## src/rtl/ifq_pkg.sv

```systemverilog
// Shared types and constants for the IF/ID instruction queue.
package ifq_pkg;

  localparam int IFQ_DEPTH  = 2;
  localparam int IFQ_WORD_W = 32;

  typedef struct packed {
    logic [IFQ_WORD_W-1:0] pc;
    logic [IFQ_WORD_W-1:0] instruction;
  } ifq_entry_t;

endpackage

```

## src/rtl/ifq_mem.sv

```systemverilog
// Entry storage for the IF/ID queue: register array, one write port and
// one asynchronous read port. Contents are not reset; the control logic
// in if_id_queue decides which entries are valid.
import ifq_pkg::*;

module ifq_mem #(
  parameter int DEPTH = IFQ_DEPTH,
  parameter int PTR_W = $clog2(DEPTH)
) (
  input  logic             clk,
  input  logic             we_i,
  input  logic [PTR_W-1:0] waddr_i,
  input  ifq_entry_t       wdata_i,
  input  logic [PTR_W-1:0] raddr_i,
  output ifq_entry_t       rdata_o
);

  ifq_entry_t mem_q [DEPTH];

  // Write the addressed entry on an accepted push.
  always_ff @(posedge clk) begin
    if (we_i) begin
      mem_q[waddr_i] <= wdata_i;
    end
  end

  assign rdata_o = mem_q[raddr_i];

endmodule

```

## src/rtl/if_id_queue.sv

```systemverilog
// IF/ID pipeline queue: first-word fall-through FIFO between fetch and
// decode with flush. in_ready depends on registered count only, so there
// is no combinational path from out_ready back to fetch.
// Optional feature: define IFQ_FLUSH_CNT_EN to add the 16-bit saturating
// flush_count output.
import ifq_pkg::*;

module if_id_queue #(
  parameter int DEPTH = IFQ_DEPTH
) (
  input  logic                      clk,
  input  logic                      rst,
  input  logic                      in_valid,
  input  logic [IFQ_WORD_W-1:0]     in_pc,
  input  logic [IFQ_WORD_W-1:0]     in_instruction,
  output logic                      in_ready,
  input  logic                      flush,
  output logic                      out_valid,
  output logic [IFQ_WORD_W-1:0]     out_pc,
  output logic [IFQ_WORD_W-1:0]     out_instruction,
  input  logic                      out_ready,
  output logic [$clog2(DEPTH):0]    count
`ifdef IFQ_FLUSH_CNT_EN
  ,output logic [15:0]              flush_count
`endif
);

  localparam int PTR_W = $clog2(DEPTH);
  localparam int CNT_W = PTR_W + 1;
  localparam logic [PTR_W-1:0] PTR_ONE  = PTR_W'(1);
  localparam logic [CNT_W-1:0] CNT_ONE  = CNT_W'(1);
  localparam logic [CNT_W-1:0] CNT_FULL = CNT_W'(DEPTH);

  if (DEPTH < 2 || DEPTH > 8 || (DEPTH & (DEPTH - 1)) != 0) begin : g_bad_depth
    $error("if_id_queue: DEPTH must be a power of two in 2..8");
  end

  logic [PTR_W-1:0] wr_ptr_q, wr_ptr_d;
  logic [PTR_W-1:0] rd_ptr_q, rd_ptr_d;
  logic [CNT_W-1:0] count_q, count_d;
  logic             push, pop, wr_en;
  ifq_entry_t       wr_entry, rd_entry;

  assign in_ready  = (count_q != CNT_FULL);
  assign out_valid = (count_q != '0);
  assign push      = in_valid && in_ready;
  assign pop       = out_valid && out_ready;
  assign wr_en     = push && !flush;

  assign wr_entry.pc          = in_pc;
  assign wr_entry.instruction = in_instruction;

  ifq_mem #(
    .DEPTH (DEPTH),
    .PTR_W (PTR_W)
  ) u_mem (
    .clk     (clk),
    .we_i    (wr_en),
    .waddr_i (wr_ptr_q),
    .wdata_i (wr_entry),
    .raddr_i (rd_ptr_q),
    .rdata_o (rd_entry)
  );

  // Empty queue shows zeros so decode never sees stale storage.
  assign out_pc          = out_valid ? rd_entry.pc          : '0;
  assign out_instruction = out_valid ? rd_entry.instruction : '0;
  assign count           = count_q;

  // Next pointers and count; flush overrides any same-cycle push or pop.
  always_comb begin
    wr_ptr_d = wr_ptr_q;
    rd_ptr_d = rd_ptr_q;
    count_d  = count_q;
    if (flush) begin
      wr_ptr_d = '0;
      rd_ptr_d = '0;
      count_d  = '0;
    end else begin
      if (push) wr_ptr_d = wr_ptr_q + PTR_ONE;
      if (pop)  rd_ptr_d = rd_ptr_q + PTR_ONE;
      if (push && !pop)      count_d = count_q + CNT_ONE;
      else if (pop && !push) count_d = count_q - CNT_ONE;
    end
  end

  // Control state with asynchronous active-low reset.
  always_ff @(posedge clk or negedge rst) begin
    if (!rst) begin
      wr_ptr_q <= '0;
      rd_ptr_q <= '0;
      count_q  <= '0;
    end else begin
      wr_ptr_q <= wr_ptr_d;
      rd_ptr_q <= rd_ptr_d;
      count_q  <= count_d;
    end
  end

`ifdef IFQ_FLUSH_CNT_EN
  logic [15:0] flush_cnt_q;

  // Count flushes that actually discard something, saturating at all-ones.
  always_ff @(posedge clk or negedge rst) begin
    if (!rst) begin
      flush_cnt_q <= '0;
    end else if (flush && (out_valid || in_valid) && (flush_cnt_q != 16'hFFFF)) begin
      flush_cnt_q <= flush_cnt_q + 16'd1;
    end
  end

  assign flush_count = flush_cnt_q;
`endif

endmodule

```

## config.mk

```make
export PLATFORM = ihp-sg13g2
export DESIGN_NAME = if_id_queue
export DESIGN_NICKNAME = d
export VERILOG_FILES = /design/src/rtl/ifq_pkg.sv /design/src/rtl/ifq_mem.sv /design/src/rtl/if_id_queue.sv
export SDC_FILE = /design/constraint.sdc
export NUM_CORES = 1
export LEC_CHECK = 0
export BUFFER_PORTS_ARGS = -buffer_cell sg13g2_buf_2
export CORE_MARGIN = 22
export CORE_UTILIZATION = 33
export CTS_BUF_LIST = sg13g2_buf_8
export DETAILED_ROUTE_END_ITERATION = 12
export GPL_TIMING_DRIVEN = 0
export HOLD_SLACK_MARGIN = 0.1
export SLEW_MARGIN = 20
export SYNTH_ARGS = -nofsm -noshare
export SYNTH_HDL_FRONTEND = slang
export SYNTH_SLANG_ARGS = --single-unit
```

## constraint.sdc

```tcl
create_clock -name clk -period 1.2 [get_ports clk]
set_clock_uncertainty 0.15 [all_clocks]
set_input_delay 0.12 -clock clk [delete_from_list [all_inputs] [get_ports clk]]
set_output_delay 0.12 -clock clk [all_outputs]
set_load 0.1 [all_outputs]
```

==> summary.txt, run 1 <==
status: finished with violations
failing checks: fanout limit, setup timing
Detail Route Antenna Nets: 0
Synth cell types: 23
Layout area overhead: 75.0%
hold path start: in_valid
share of the synthesized area in the top cell type: 57.1%
cts bufs inserted: 49
first-pass GRT wire length: 38800 um
commonest cells in the netlist: dfrbpq_1, mux2_1, a21oi_1
vias in the first global route: 5310
Max VDD drop: 12600 uV
DR vias: 4768
worst hold slack: 0.149 ns
Slew Limit Fails: 0
Synth Area per Inst: 22.0 um^2
Compound-Gate Fraction of Synth Area: 5.82%
Layout fillers: 1584
# Taps: 0
grt ovf: 0
largest family of logic cells by synthesized area: multiplexers
Port Buffer Count: 135
CP Cell Sequence: buf_8, buf_16, buf_8, buf_16, nand2b_1, a21oi_2, buf_8
mean routed wirelength per cell: 27.1 um
Mapped Area: 11300 um^2
Largest stage delay, worst path: 0.20 ns
Place WS: -0.825 ns
P per Cell Area: 787 nW/um^2
pins over their fanout limit: 1
max_cap viols: 0
Worst EP arrival: 1.16 ns
final hold violations: 0
most frequent cell after synthesis: dfrbpq_1
register-to-register setup slack: -0.16 ns
Chip Height: 229 um
Synth Instances: 514
post-layout instance area: 19800 um^2
ratio of cells with drive above 1 in the final layout: 36.7%
WS Path Type: flip-flop to output port
Core Rows: 48
die span in x: 229 um
Placed Area: 14300 um^2
Final #Nets: 1034
GPL Wtd Cong: 0.537
Yosys top cell by area: dfrbpq_1
crit end category: output port
required time worst endpoint: 0.93 ns
DR pass1 iterations: 4
depth of the worst register-to-register path: 10
Yosys warnings: 1
H-tree level count: 5
min-delay worst type: primary input to flip-flop
GRT Util Overall: 6.72%
Non-Filler Instances: 969
vias per inst: 4.92
setup violators final: 189
most common flop cell mapped by yosys: dfrbpq_1
FF-to-FF Start: count[1]
CTS max path bufs: 3
Remaining DRCs: 0
CORE AREA: 33500 um^2
slowest CP cell: dfrbpq_2
Initial Util: 33.8%
Final WS setup: -0.232 ns
part of the Yosys area used for sequential elements: 57.1%
Worst setup SP type: flip-flop
placed instance count: 811
number of diodes: 0
most numerous cell on the critical path: buf_8
hpwl dp: 18200 um
Max FO, Critical Path: 8
Slew HR: 94.3%
post-synthesis xor/xnor area fraction: 0.128%
worst-margin pin slew: 0.142 ns
post-synthesis mux area share: 20.5%
CTS tree: built
Area contributors post-synth: dfrbpq_1, mux2_1, a21oi_1, nand2b_1, nand2_1
antenna violations before repair: 0
hold-critical path depth: 6
#FFs+latches synth: 132
IO Pins: 137
setup TNS: -26.21 ns
clock sinks: 132
Leak: 1110 nW
worst-skew pair later-pin latency: 0.31 ns
fin crit period: 1.43 ns
Die Area: 52500 um^2
clock root cell: buf_8
R2R Path End: u_mem.mem_q[1][59]
overall routed net length: 26200 um
WHS Endpoint: u_mem.mem_q[1][26]
largest net degree at the start of global routing: 17
period utilization: 119%
RSZ-0062 raised after global routing: true
1st-iter DRT viols: 141
Worst-path clk slew: 0.02 ns
fraction of the mapped netlist area in simple logic gates: 10.2%
fmax: 699 MHz
## metal layers
metal	routed length, um	vias to the layer above	global-route usage (%)
Metal5	0	-	0
Metal4	129	0	0
Metal3	11800	20	11.1
Metal2	14300	2101	16.3
Metal1	-	2647	-
## registers in the layout (all words and copies together), names as in the netlist
name,flops
count,2
rd_ptr_q,1
u_mem.mem_q,128
wr_ptr_q,1
## power breakdown
part	switching (W)	internal, W
clock	0.00152	0.00300
combinational	0.00163	0.00183
sequential	0.000349	0.00726
total	0.00350	0.0121
## cells in the final DEF (no fill, tap or decap)
master	n
a22oi_1	1
nor2_2	1
inv_8	1
inv_4	1
nand4_1	1
a21oi_2	64
buf_16	56
nand3_1	1
nand2b_2	1
mux2_1	128
nand2_1	54
nor4_2	1
buf_8	137
a21oi_1	3
xor2_1	1
inv_1	8
buf_2	72
o21ai_1	3
nand2_2	10
nor2_1	2
dfrbpq_1	129
dfrbpq_2	3
nand3b_1	2
a21o_1	1
nor2b_2	1
dlygate4sd3_1	68
tiehi	128
nand2b_1	64
buf_1	19
buf_4	8
## layout make-up
cell class                 count  area [um^2]  share of cell area, %
clock buffer                  49         1160                   5.83
clock inverter                 6         32.7                  0.165
tie                          128          929                   4.69
timing repair buffer         279         5700                   28.8
inverter                       4         39.9                  0.202
multi-input combinational    339         4550                   22.9
sequential                   132         6470                   32.7
buffer                        32          938                   4.74
## how the worst max path moves through the flow
stage | from | end | slack [ns] | depth (start not counted)
2_1_floorplan | count[0] | u_mem.mem_q[1][10] | -0.21 | 7
3_3_place_gp | rd_ptr_q | out_instruction[5] | -0.21 | 6
3_5_place_dp | count[0] | out_pc[6] | -0.83 | 8
4_1_cts | rd_ptr_q | out_instruction[5] | -0.27 | 7
5_1_grt | rd_ptr_q | out_instruction[30] | -0.32 | 7
6_report | rd_ptr_q | out_pc[3] | -0.23 | 7
## kinds of logic (layout without fill, tap and decap cells)
logic type             Yosys count  in the layout
AND/OR/NAND/NOR                138            138
flip-flops                     132            132
multiplexers                   128            128
AO/OA/AOI/OAI                   72             72
buffers and inverters           42            370
other                            1            128
XOR/XNOR                         1              1
## stage by stage
stage | util (%) | power [W]
2_1_floorplan | - | 0.00957
3_3_place_gp | 41.9 | 0.0101
3_5_place_dp | 42.7 | 0.0102
4_1_cts | 57.5 | 0.0156
5_1_grt | 59.1 | 0.0162
6_report | 59.1 | 0.0156
## critical path: cells and delay by family (launching register included)
kind | cells | cell delay (ns)
and+or+nand+nor | 1 | 0.10
buffers and inverters | 5 | 0.45
DFF | 1 | 0.20
AOI/OAI and AO/OA | 1 | 0.11
## repair_timing
action,4_1_cts,5_1_grt
gates resized for setup,305,47
hold buffers,68,0
pin swaps,33,11
setup endpoints to repair,186,195
hold endpoints to repair,136,0
cloned,0,0
setup buffers,26,19
Note: power is estimated with default switching activity, not from simulation.
==> run 2: changes to the inputs <==
--- a/config.mk
+++ b/config.mk
@@ -15,4 +15,5 @@
 export SLEW_MARGIN = 20
 export SYNTH_ARGS = -nofsm -noshare
 export SYNTH_HDL_FRONTEND = slang
+export SYNTH_HIERARCHICAL = 1
 export SYNTH_SLANG_ARGS = --single-unit
==> run 2 against run 1 <==
- the run still ends with fanout limit, setup timing unresolved
- combinational power grew 24%
- final cell count shrank 9.1%
- critical path type unchanged
- setup slack better by 0.011 ns
- total power grew 5.1%
- via count is 8.6% lower
- clock power fell by 1%
- design area up 0.69%
- largest cell class unchanged
- die area grew 1.5%
- sequential cell count unchanged
- largest power group unchanged
- maximum frequency is 0.79% higher
- wire length fell by 2.6%
- synthesized cell count down 14%
==> summary.txt, run 2 <==
status: finished with violations (unchanged)
failing checks: fanout limit, setup timing (unchanged)
min-delay worst type: primary input to flip-flop (unchanged)
overall routed net length: 25600 um (was 26200 um)
period utilization: 118% (was 119%)
Place WS: -1.10 ns (was -0.825 ns)
1st-iter DRT viols: 111 (was 141)
Final WS setup: -0.220 ns (was -0.232 ns)
Mapped Area: 11500 um^2 (was 11300 um^2)
vias in the first global route: 5061 (was 5310)
commonest non-fill, non-tap cell in the layout: mux2_1 (was buf_8)
setup violators final: 190 (was 189)
wl on Metal2: 14400 um (was 14300 um)
H-tree level count: 5 (unchanged)
Slew HR: 91.2% (was 94.3%)
final hold violations: 0 (unchanged)
Die Area: 53300 um^2 (was 52500 um^2)
cts bufs inserted: 49 (unchanged)
Slew Limit Fails: 0 (unchanged)
Largest register FFs: 128 (unchanged)
Yosys warnings: 4 (was 1)
Detail Route Antenna Nets: 0 (unchanged)
clock sinks: 132 (unchanged)
GRT Util Overall: 6.32% (was 6.72%)
# Taps: 0 (unchanged)
CTS max path bufs: 3 (unchanged)
Most flops, register: u_mem/mem_q (was u_mem.mem_q)
CTS tree: built (unchanged)
GPL Wtd Cong: 0.532 (was 0.537)
Layout area overhead: 73.0% (was 75.0%)
vias per inst: 4.95 (was 4.92)
required time worst endpoint: 0.93 ns (about the same)
clock share of power: 27.2% (was 29.0%)
fin crit period: 1.42 ns (was 1.43 ns)
CORE AREA: 34600 um^2 (was 33500 um^2)
total design power: 0.0164 W (was 0.0156 W)
Yosys top cell by area: dfrbpq_1 (unchanged)
#FFs+latches synth: 132 (unchanged)
hpwl dp: 17500 um (was 18200 um)
worst hold slack: 0.131 ns (was 0.149 ns)
P per Cell Area: 821 nW/um^2 (was 787 nW/um^2)
most frequent cells in the layout: mux2_1, dfrbpq_1, tiehi (was buf_8, dfrbpq_1, mux2_1, tiehi, buf_2)
register share of total power: 46.7% (was 48.8%)
net switching power: 0.00358 W (was 0.00350 W)
pins over their fanout limit: 1 (unchanged)
max_cap viols: 0 (unchanged)
ratio of cells with drive above 1 in the final layout: 37.7% (was 36.7%)
Leak: 1190 nW (was 1110 nW)
most common flop cell mapped by yosys: dfrbpq_1 (unchanged)
Area contributors post-synth: dfrbpq_1, mux2_1, and2_1, buf_8, buf_16 (was dfrbpq_1, mux2_1, a21oi_1, nand2b_1, nand2_1)
Max VDD drop: 11800 uV (was 12600 uV)
Synth cell types: 22 (was 23)
Core Rows: 49 (was 48)
RSZ-0062 raised after global routing: true (unchanged)
worst-skew pair later-pin latency: 0.30 ns (was 0.31 ns)
Final #Nets: 947 (was 1034)
largest net degree at the start of global routing: 17 (unchanged)
Internal Power: 0.0128 W (was 0.0121 W)
Max FO, Critical Path: 8 (unchanged)
worst-margin pin slew: 0.220 ns (was 0.142 ns)
Worst setup SP type: flip-flop (unchanged)
Initial Util: 33.3% (was 33.8%)
clock root cell: buf_8 (unchanged)
mean routed wirelength per cell: 29.0 um (was 27.1 um)
fin util: 57.7% (was 59.1%)
share of the synthesized area in the top cell type: 56.1% (was 57.1%)
first-pass GRT wire length: 37600 um (was 38800 um)
crit end category: output port (unchanged)
Comb pwr share: 26.2% (was 22.2%)
antenna violations before repair: 0 (unchanged)
WS Path Type: flip-flop to output port (unchanged)
DR pass1 iterations: 4 (unchanged)
Remaining DRCs: 0 (unchanged)
die span in x: 231 um (was 229 um)
Metal4 routed WL: 95 um (was 129 um)
Worst-path clk slew: 0.02 ns (about the same)
DR vias: 4359 (was 4768)
Synth Instances: 441 (was 514)
Metal3 Wirelength: 11000 um (was 11800 um)
Worst EP arrival: 1.15 ns (was 1.16 ns)
part of the Yosys area used for sequential elements: 56.1% (was 57.1%)
Port Buffer Count: 136 (was 135)
most frequent cell after synthesis: mux2_1 (was dfrbpq_1)
commonest cells in the netlist: mux2_1, dfrbpq_1, and2_1 (was dfrbpq_1, mux2_1, a21oi_1)
fmax: 704 MHz (was 699 MHz)
Chip Height: 231 um (was 229 um)
switching share of power: 21.9% (was 22.4%)
number of diodes: 0 (unchanged)
IO Pins: 137 (unchanged)
Synth Area per Inst: 26.1 um^2 (was 22.0 um^2)
highest metal used: Metal4 (unchanged)
grt ovf: 0 (unchanged)
## run 2: cell types whose count changed after synthesis, moves of 2 or more
cell / previous run / this run
mux2_2: 0 / 4
nand2_1: 64 / 1
buf_2: 3 / 1
inv_1: 3 / 1
buf_1: 19 / 0
buf_4: 1 / 6
o21ai_1: 3 / 1
a21oi_1: 67 / 4
buf_8: 9 / 14
mux2_1: 128 / 189
nand2b_1: 65 / 3
and2_1: 0 / 65
## run 2: path summary, 6_finish.rpt
path	startpoint	endpoint	slack, ns	cells past startpoint
max in group asynchronous	rst	count[0]	0.63	2
worst max-delay path	count[1]	out_instruction[0]	-0.22	7
worst min-delay path	out_ready	count[1]	0.13	3
worst max register to register	count[0]	u_mem/mem_q[0][25]	-0.21	10
min in group asynchronous	rst	rd_ptr_q	0.25	2
worst min register to register	u_mem/mem_q[0][53]	u_mem/mem_q[0][53]	0.16	1
## run 2: layout make-up
cell class / instances / area [um^2]
Tie cell: 128 / 929
Clock inverter: 5 / 27.2
Multi-Input combinational cell: 279 / 4440
Fill cell: 1639 / 14600
Timing Repair Buffer: 261 / 5870
Buffer: 26 / 1050
Sequential cell: 132 / 6470
Inverter: 1 / 5.44
Clock buffer: 49 / 1160
## run 2: power groups by stage
stage | sequential [W] | combinational, W | clock (W)
2_1_floorplan | 0.00757 | 0.00240 | 0
3_3_place_gp | 0.00767 | 0.00287 | 0
3_5_place_dp | 0.00768 | 0.00295 | 0
4_1_cts | 0.00764 | 0.00416 | 0.00452
5_1_grt | 0.00772 | 0.00450 | 0.00476
6_report | 0.00764 | 0.00429 | 0.00445
## run 2: metrics by stage
step           setup TNS (ns)  area (um^2)  instances
3_3_place_gp           -10.65        13900        704
6_report               -30.31        19900        881
3_5_place_dp          -142.38        14100        732
4_1_cts                -36.20        19500        878
5_1_grt                -45.01        19900        881
2_1_floorplan          -72.93        12700        568
## run 2: timing repair
| action | CTS | global route |
|---|---|---|
| endpoints found under the setup margin | 192 | 196 |
| setup buffers | 25 | 6 |
| gates resized for setup | 298 | 30 |
| cloned | 0 | 0 |
| hold endpoints to repair | 136 | 0 |
| hold buffers | 69 | 0 |
| pin swaps | 20 | 9 |
## run 2: kinds of logic (layout without fill, tap and decap cells)
logic type | Yosys count | after routing | share of synthesized area, %
and+or+nand+nor | 78 | 78 | 6.15
DFF | 132 | 132 | 56.1
xor gates and xnor gates | 1 | 1 | 0.126
AOI/OAI and AO/OA | 7 | 7 | 0.614
muxes | 193 | 193 | 30.4
buffers and inverters | 29 | 342 | 6.50
other | 1 | 128 | 0.0630
## run 2: layer usage
layer | global-route usage (%) | vias to the layer above
Metal2 | 15.7 | 1936
Metal4 | 0 | 0
Metal3 | 10.2 | 12
Metal5 | 0 | -
Metal1 | - | 2411
## run 2: critical path: stages (launching register included)
cell,delay (ns)
dfrbpq_2,0.19
or2_1,0.13
buf_8,0.09
buf_16,0.08
buf_16,0.07
buf_16,0.07
and2_2,0.11
buf_16,0.10
==> run 3: changes to the inputs <==
--- a/config.mk
+++ b/config.mk
@@ -17,3 +17,4 @@
 export SYNTH_HDL_FRONTEND = slang
 export SYNTH_HIERARCHICAL = 1
 export SYNTH_SLANG_ARGS = --single-unit
+export TNS_END_PERCENT = 20
==> constraint.sdc (replaced) <==
create_clock -name clk -period 1.2 [get_ports clk]
set_clock_uncertainty 0.15 [all_clocks]
set_input_delay 0.18 -clock clk [delete_from_list [all_inputs] [get_ports clk]]
set_output_delay 0.18 -clock clk [all_outputs]
set_load 0.1 [all_outputs]
==> run 3 against run 2 <==
- the run still ends with fanout limit, setup timing unresolved
- core utilization fell by 3.4 points
- via count fell by 1.0%
- non-clock buffer count is 8 lower
- first-iteration DRC count is 33% higher
- sequential power barely moved
- final cell count shrank 1.0%
- largest power group unchanged
- register-to-register slack worse by 0.05 ns
==> summary.txt, run 3 (same netlist as run 2, synthesis figures left out) <==
status: finished with violations (unchanged)
failing checks: fanout limit, setup timing (unchanged)
commonest non-fill, non-tap cell in the layout: mux2_1 (unchanged)
Leak: 1220 nW (was 1190 nW)
antenna violations before repair: 0 (unchanged)
DR pass1 iterations: 4 (unchanged)
most numerous cell on the critical path: buf_8 (was buf_16)
GPL Wtd Cong: 0.526 (was 0.532)
vias in the first global route: 4934 (was 5061)
largest net degree at the start of global routing: 17 (unchanged)
placed instance count: 732 (unchanged)
Max VDD drop: 12800 uV (was 11800 uV)
RSZ-0062 raised after global routing: true (unchanged)
Largest register FFs: 128 (unchanged)
fin crit period: 1.53 ns (was 1.42 ns)
CP Cell Sequence: buf_8, buf_16, buf_8, buf_16, mux2_1, and2_2, buf_8 (was or2_1, buf_8, buf_16, buf_16, buf_16, and2_2, buf_16)
slowest CP cell: dfrbpq_2 (unchanged)
Port Buffer Count: 136 (unchanged)
IO Pins: 137 (unchanged)
Worst setup SP type: flip-flop (unchanged)
CTS max path bufs: 3 (unchanged)
crit end category: output port (unchanged)
clock root cell: buf_8 (unchanged)
CTS tree: built (unchanged)
grt ovf: 0 (unchanged)
GRT Util Overall: 6.15% (was 6.32%)
Largest stage delay, worst path: 0.19 ns (about the same)
switching share of power: 22.0% (was 21.9%)
GRT Metal3 Usage: 10.1% (was 10.2%)
Final #Nets: 939 (was 947)
Worst-path clk slew: 0.02 ns (about the same)
Place WS: -1.13 ns (was -1.10 ns)
Internal Power: 0.0124 W (was 0.0128 W)
Slew HR: 91.3% (was 91.2%)
first-pass GRT wire length: 36800 um (was 37600 um)
die span in x: 231 um (unchanged)
clock share of power: 27.9% (was 27.2%)
Remaining DRCs: 0 (unchanged)
DR vias: 4314 (was 4359)
P per Cell Area: 848 nW/um^2 (was 821 nW/um^2)
cts bufs inserted: 49 (unchanged)
WS Path Type: flip-flop to output port (unchanged)
Die Area: 53300 um^2 (unchanged)
Core Rows: 49 (unchanged)
grt Metal4 use: 0.114% (was 0%)
Worst EP arrival: 1.20 ns (was 1.15 ns)
H-tree level count: 5 (unchanged)
final hold violations: 0 (unchanged)
most frequent cells in the layout: mux2_1, dfrbpq_1, tiehi (unchanged)
worst-skew pair later-pin latency: 0.30 ns (about the same)
register-to-register setup slack: -0.26 ns (was -0.21 ns)
Layout area overhead: 62.9% (was 73.0%)
min-delay worst type: primary input to flip-flop (unchanged)
pins over their fanout limit: 1 (unchanged)
setup violators final: 189 (was 190)
crit path buf inv count: 5 (unchanged)
overall routed net length: 24500 um (was 25600 um)
fmax: 656 MHz (was 704 MHz)
# Taps: 0 (unchanged)
Comb pwr share: 24.2% (was 26.2%)
ratio of cells with drive above 1 in the final layout: 32.1% (was 37.7%)
Initial Util: 33.3% (unchanged)
clock sinks: 132 (unchanged)
mean routed wirelength per cell: 28.1 um (was 29.0 um)
Chip Height: 231 um (unchanged)
CORE AREA: 34600 um^2 (unchanged)
1st-iter DRT viols: 148 (was 111)
register share of total power: 47.9% (was 46.7%)
period utilization: 127% (was 118%)
worst-margin pin slew: 0.218 ns (was 0.220 ns)
crit-path leading delay family: buffers and inverters (unchanged)
setup TNS: -38.98 ns (was -30.31 ns)
busiest grt layer: Metal2 (unchanged)
required time worst endpoint: 0.87 ns (was 0.93 ns)
Non-Filler Instances: 872 (was 881)
Slew Limit Fails: 0 (unchanged)
vias per inst: 4.95 (about the same)
Most flops, register: u_mem/mem_q (unchanged)
Max FO, Critical Path: 8 (unchanged)
Detail Route Antenna Nets: 0 (unchanged)
hpwl dp: 17100 um (was 17500 um)
max_cap viols: 0 (unchanged)
number of diodes: 0 (unchanged)
Final WS setup: -0.325 ns (was -0.220 ns)
net switching power: 0.00350 W (was 0.00358 W)
Metal2 usage: 14.9% (was 15.7%)
run 3: cell types whose count changed in the layout (fill, tap and decap cells not counted), sizes merged:
cell | previous run | this run
buf | 267 | 259
dlygate4sd2 | 1 | 0
dlygate4sd3 | 68 | 69
inv | 6 | 5
run 3: path summary, 6_finish.rpt:
check	from	end	cells after the start
worst max-delay path	rd_ptr_q	out_instruction[8]	7
worst min-delay path	flush	u_mem/mem_q[1][63]	5
worst max register to register	count[0]	u_mem/mem_q[0][32]	10
worst min register to register	u_mem/mem_q[0][37]	u_mem/mem_q[0][37]	1
max in group asynchronous	rst	count[0]	2
min in group asynchronous	rst	wr_ptr_q	2
run 3: cell type report:
type                       instances  area (um^2)
fill                            1739        15800
sequential                       132         6470
timing repair buffer             251         4910
multi-input combinational        279         4360
clock buffer                      49         1160
tie                              128          929
buffer                            28          920
clock inverter                     4         21.8
inverter                           1         5.44
run 3: power groups by stage:
stage	clock network [W]	registers (W)	logic (W)
2_1_floorplan	0	0.00757	0.00229
3_3_place_gp	0	0.00766	0.00278
3_5_place_dp	0	0.00768	0.00285
4_1_cts	0.00454	0.00764	0.00375
5_1_grt	0.00475	0.00772	0.00407
6_report	0.00444	0.00763	0.00386
run 3: metrics by stage:
stage | util [%] | hold slack (ns) | cell area [um^2] | total power (W)
after floorplan | - | 0.0827 | 12500 | 0.00987
after global placement | 39.6 | 0.158 | 13700 | 0.0104
after detailed placement | 40.2 | 0.159 | 13900 | 0.0105
after CTS | 53.1 | 0.107 | 18400 | 0.0159
after global routing | 54.3 | 0.127 | 18800 | 0.0165
final | 54.3 | 0.127 | 18800 | 0.0159
run 3: what timing repair did:
item	4_1_cts	5_1_grt
endpoints found under the hold margin	136	0
setup buffers	10	8
endpoints found under the setup margin	191	190
pin swaps	28	13
resized for setup	260	33
hold buffers	69	0
run 3: worst reg2reg max path, delay by kind of cell, from the launching register on:
kind | cells | stage delay (ns)
and+or+nand+nor | 4 | 0.39
muxes | 1 | 0.16
buffers and inverters | 5 | 0.43
DFF | 1 | 0.21
run 3: routing by layer:
| layer | vias to the layer above | wire (um) |
|---|---|---|
| Metal3 | 32 | 10600 |
| Metal1 | 2393 | - |
| Metal2 | 1889 | 13700 |
| Metal4 | 0 | 217 |
| Metal5 | - | 0 |
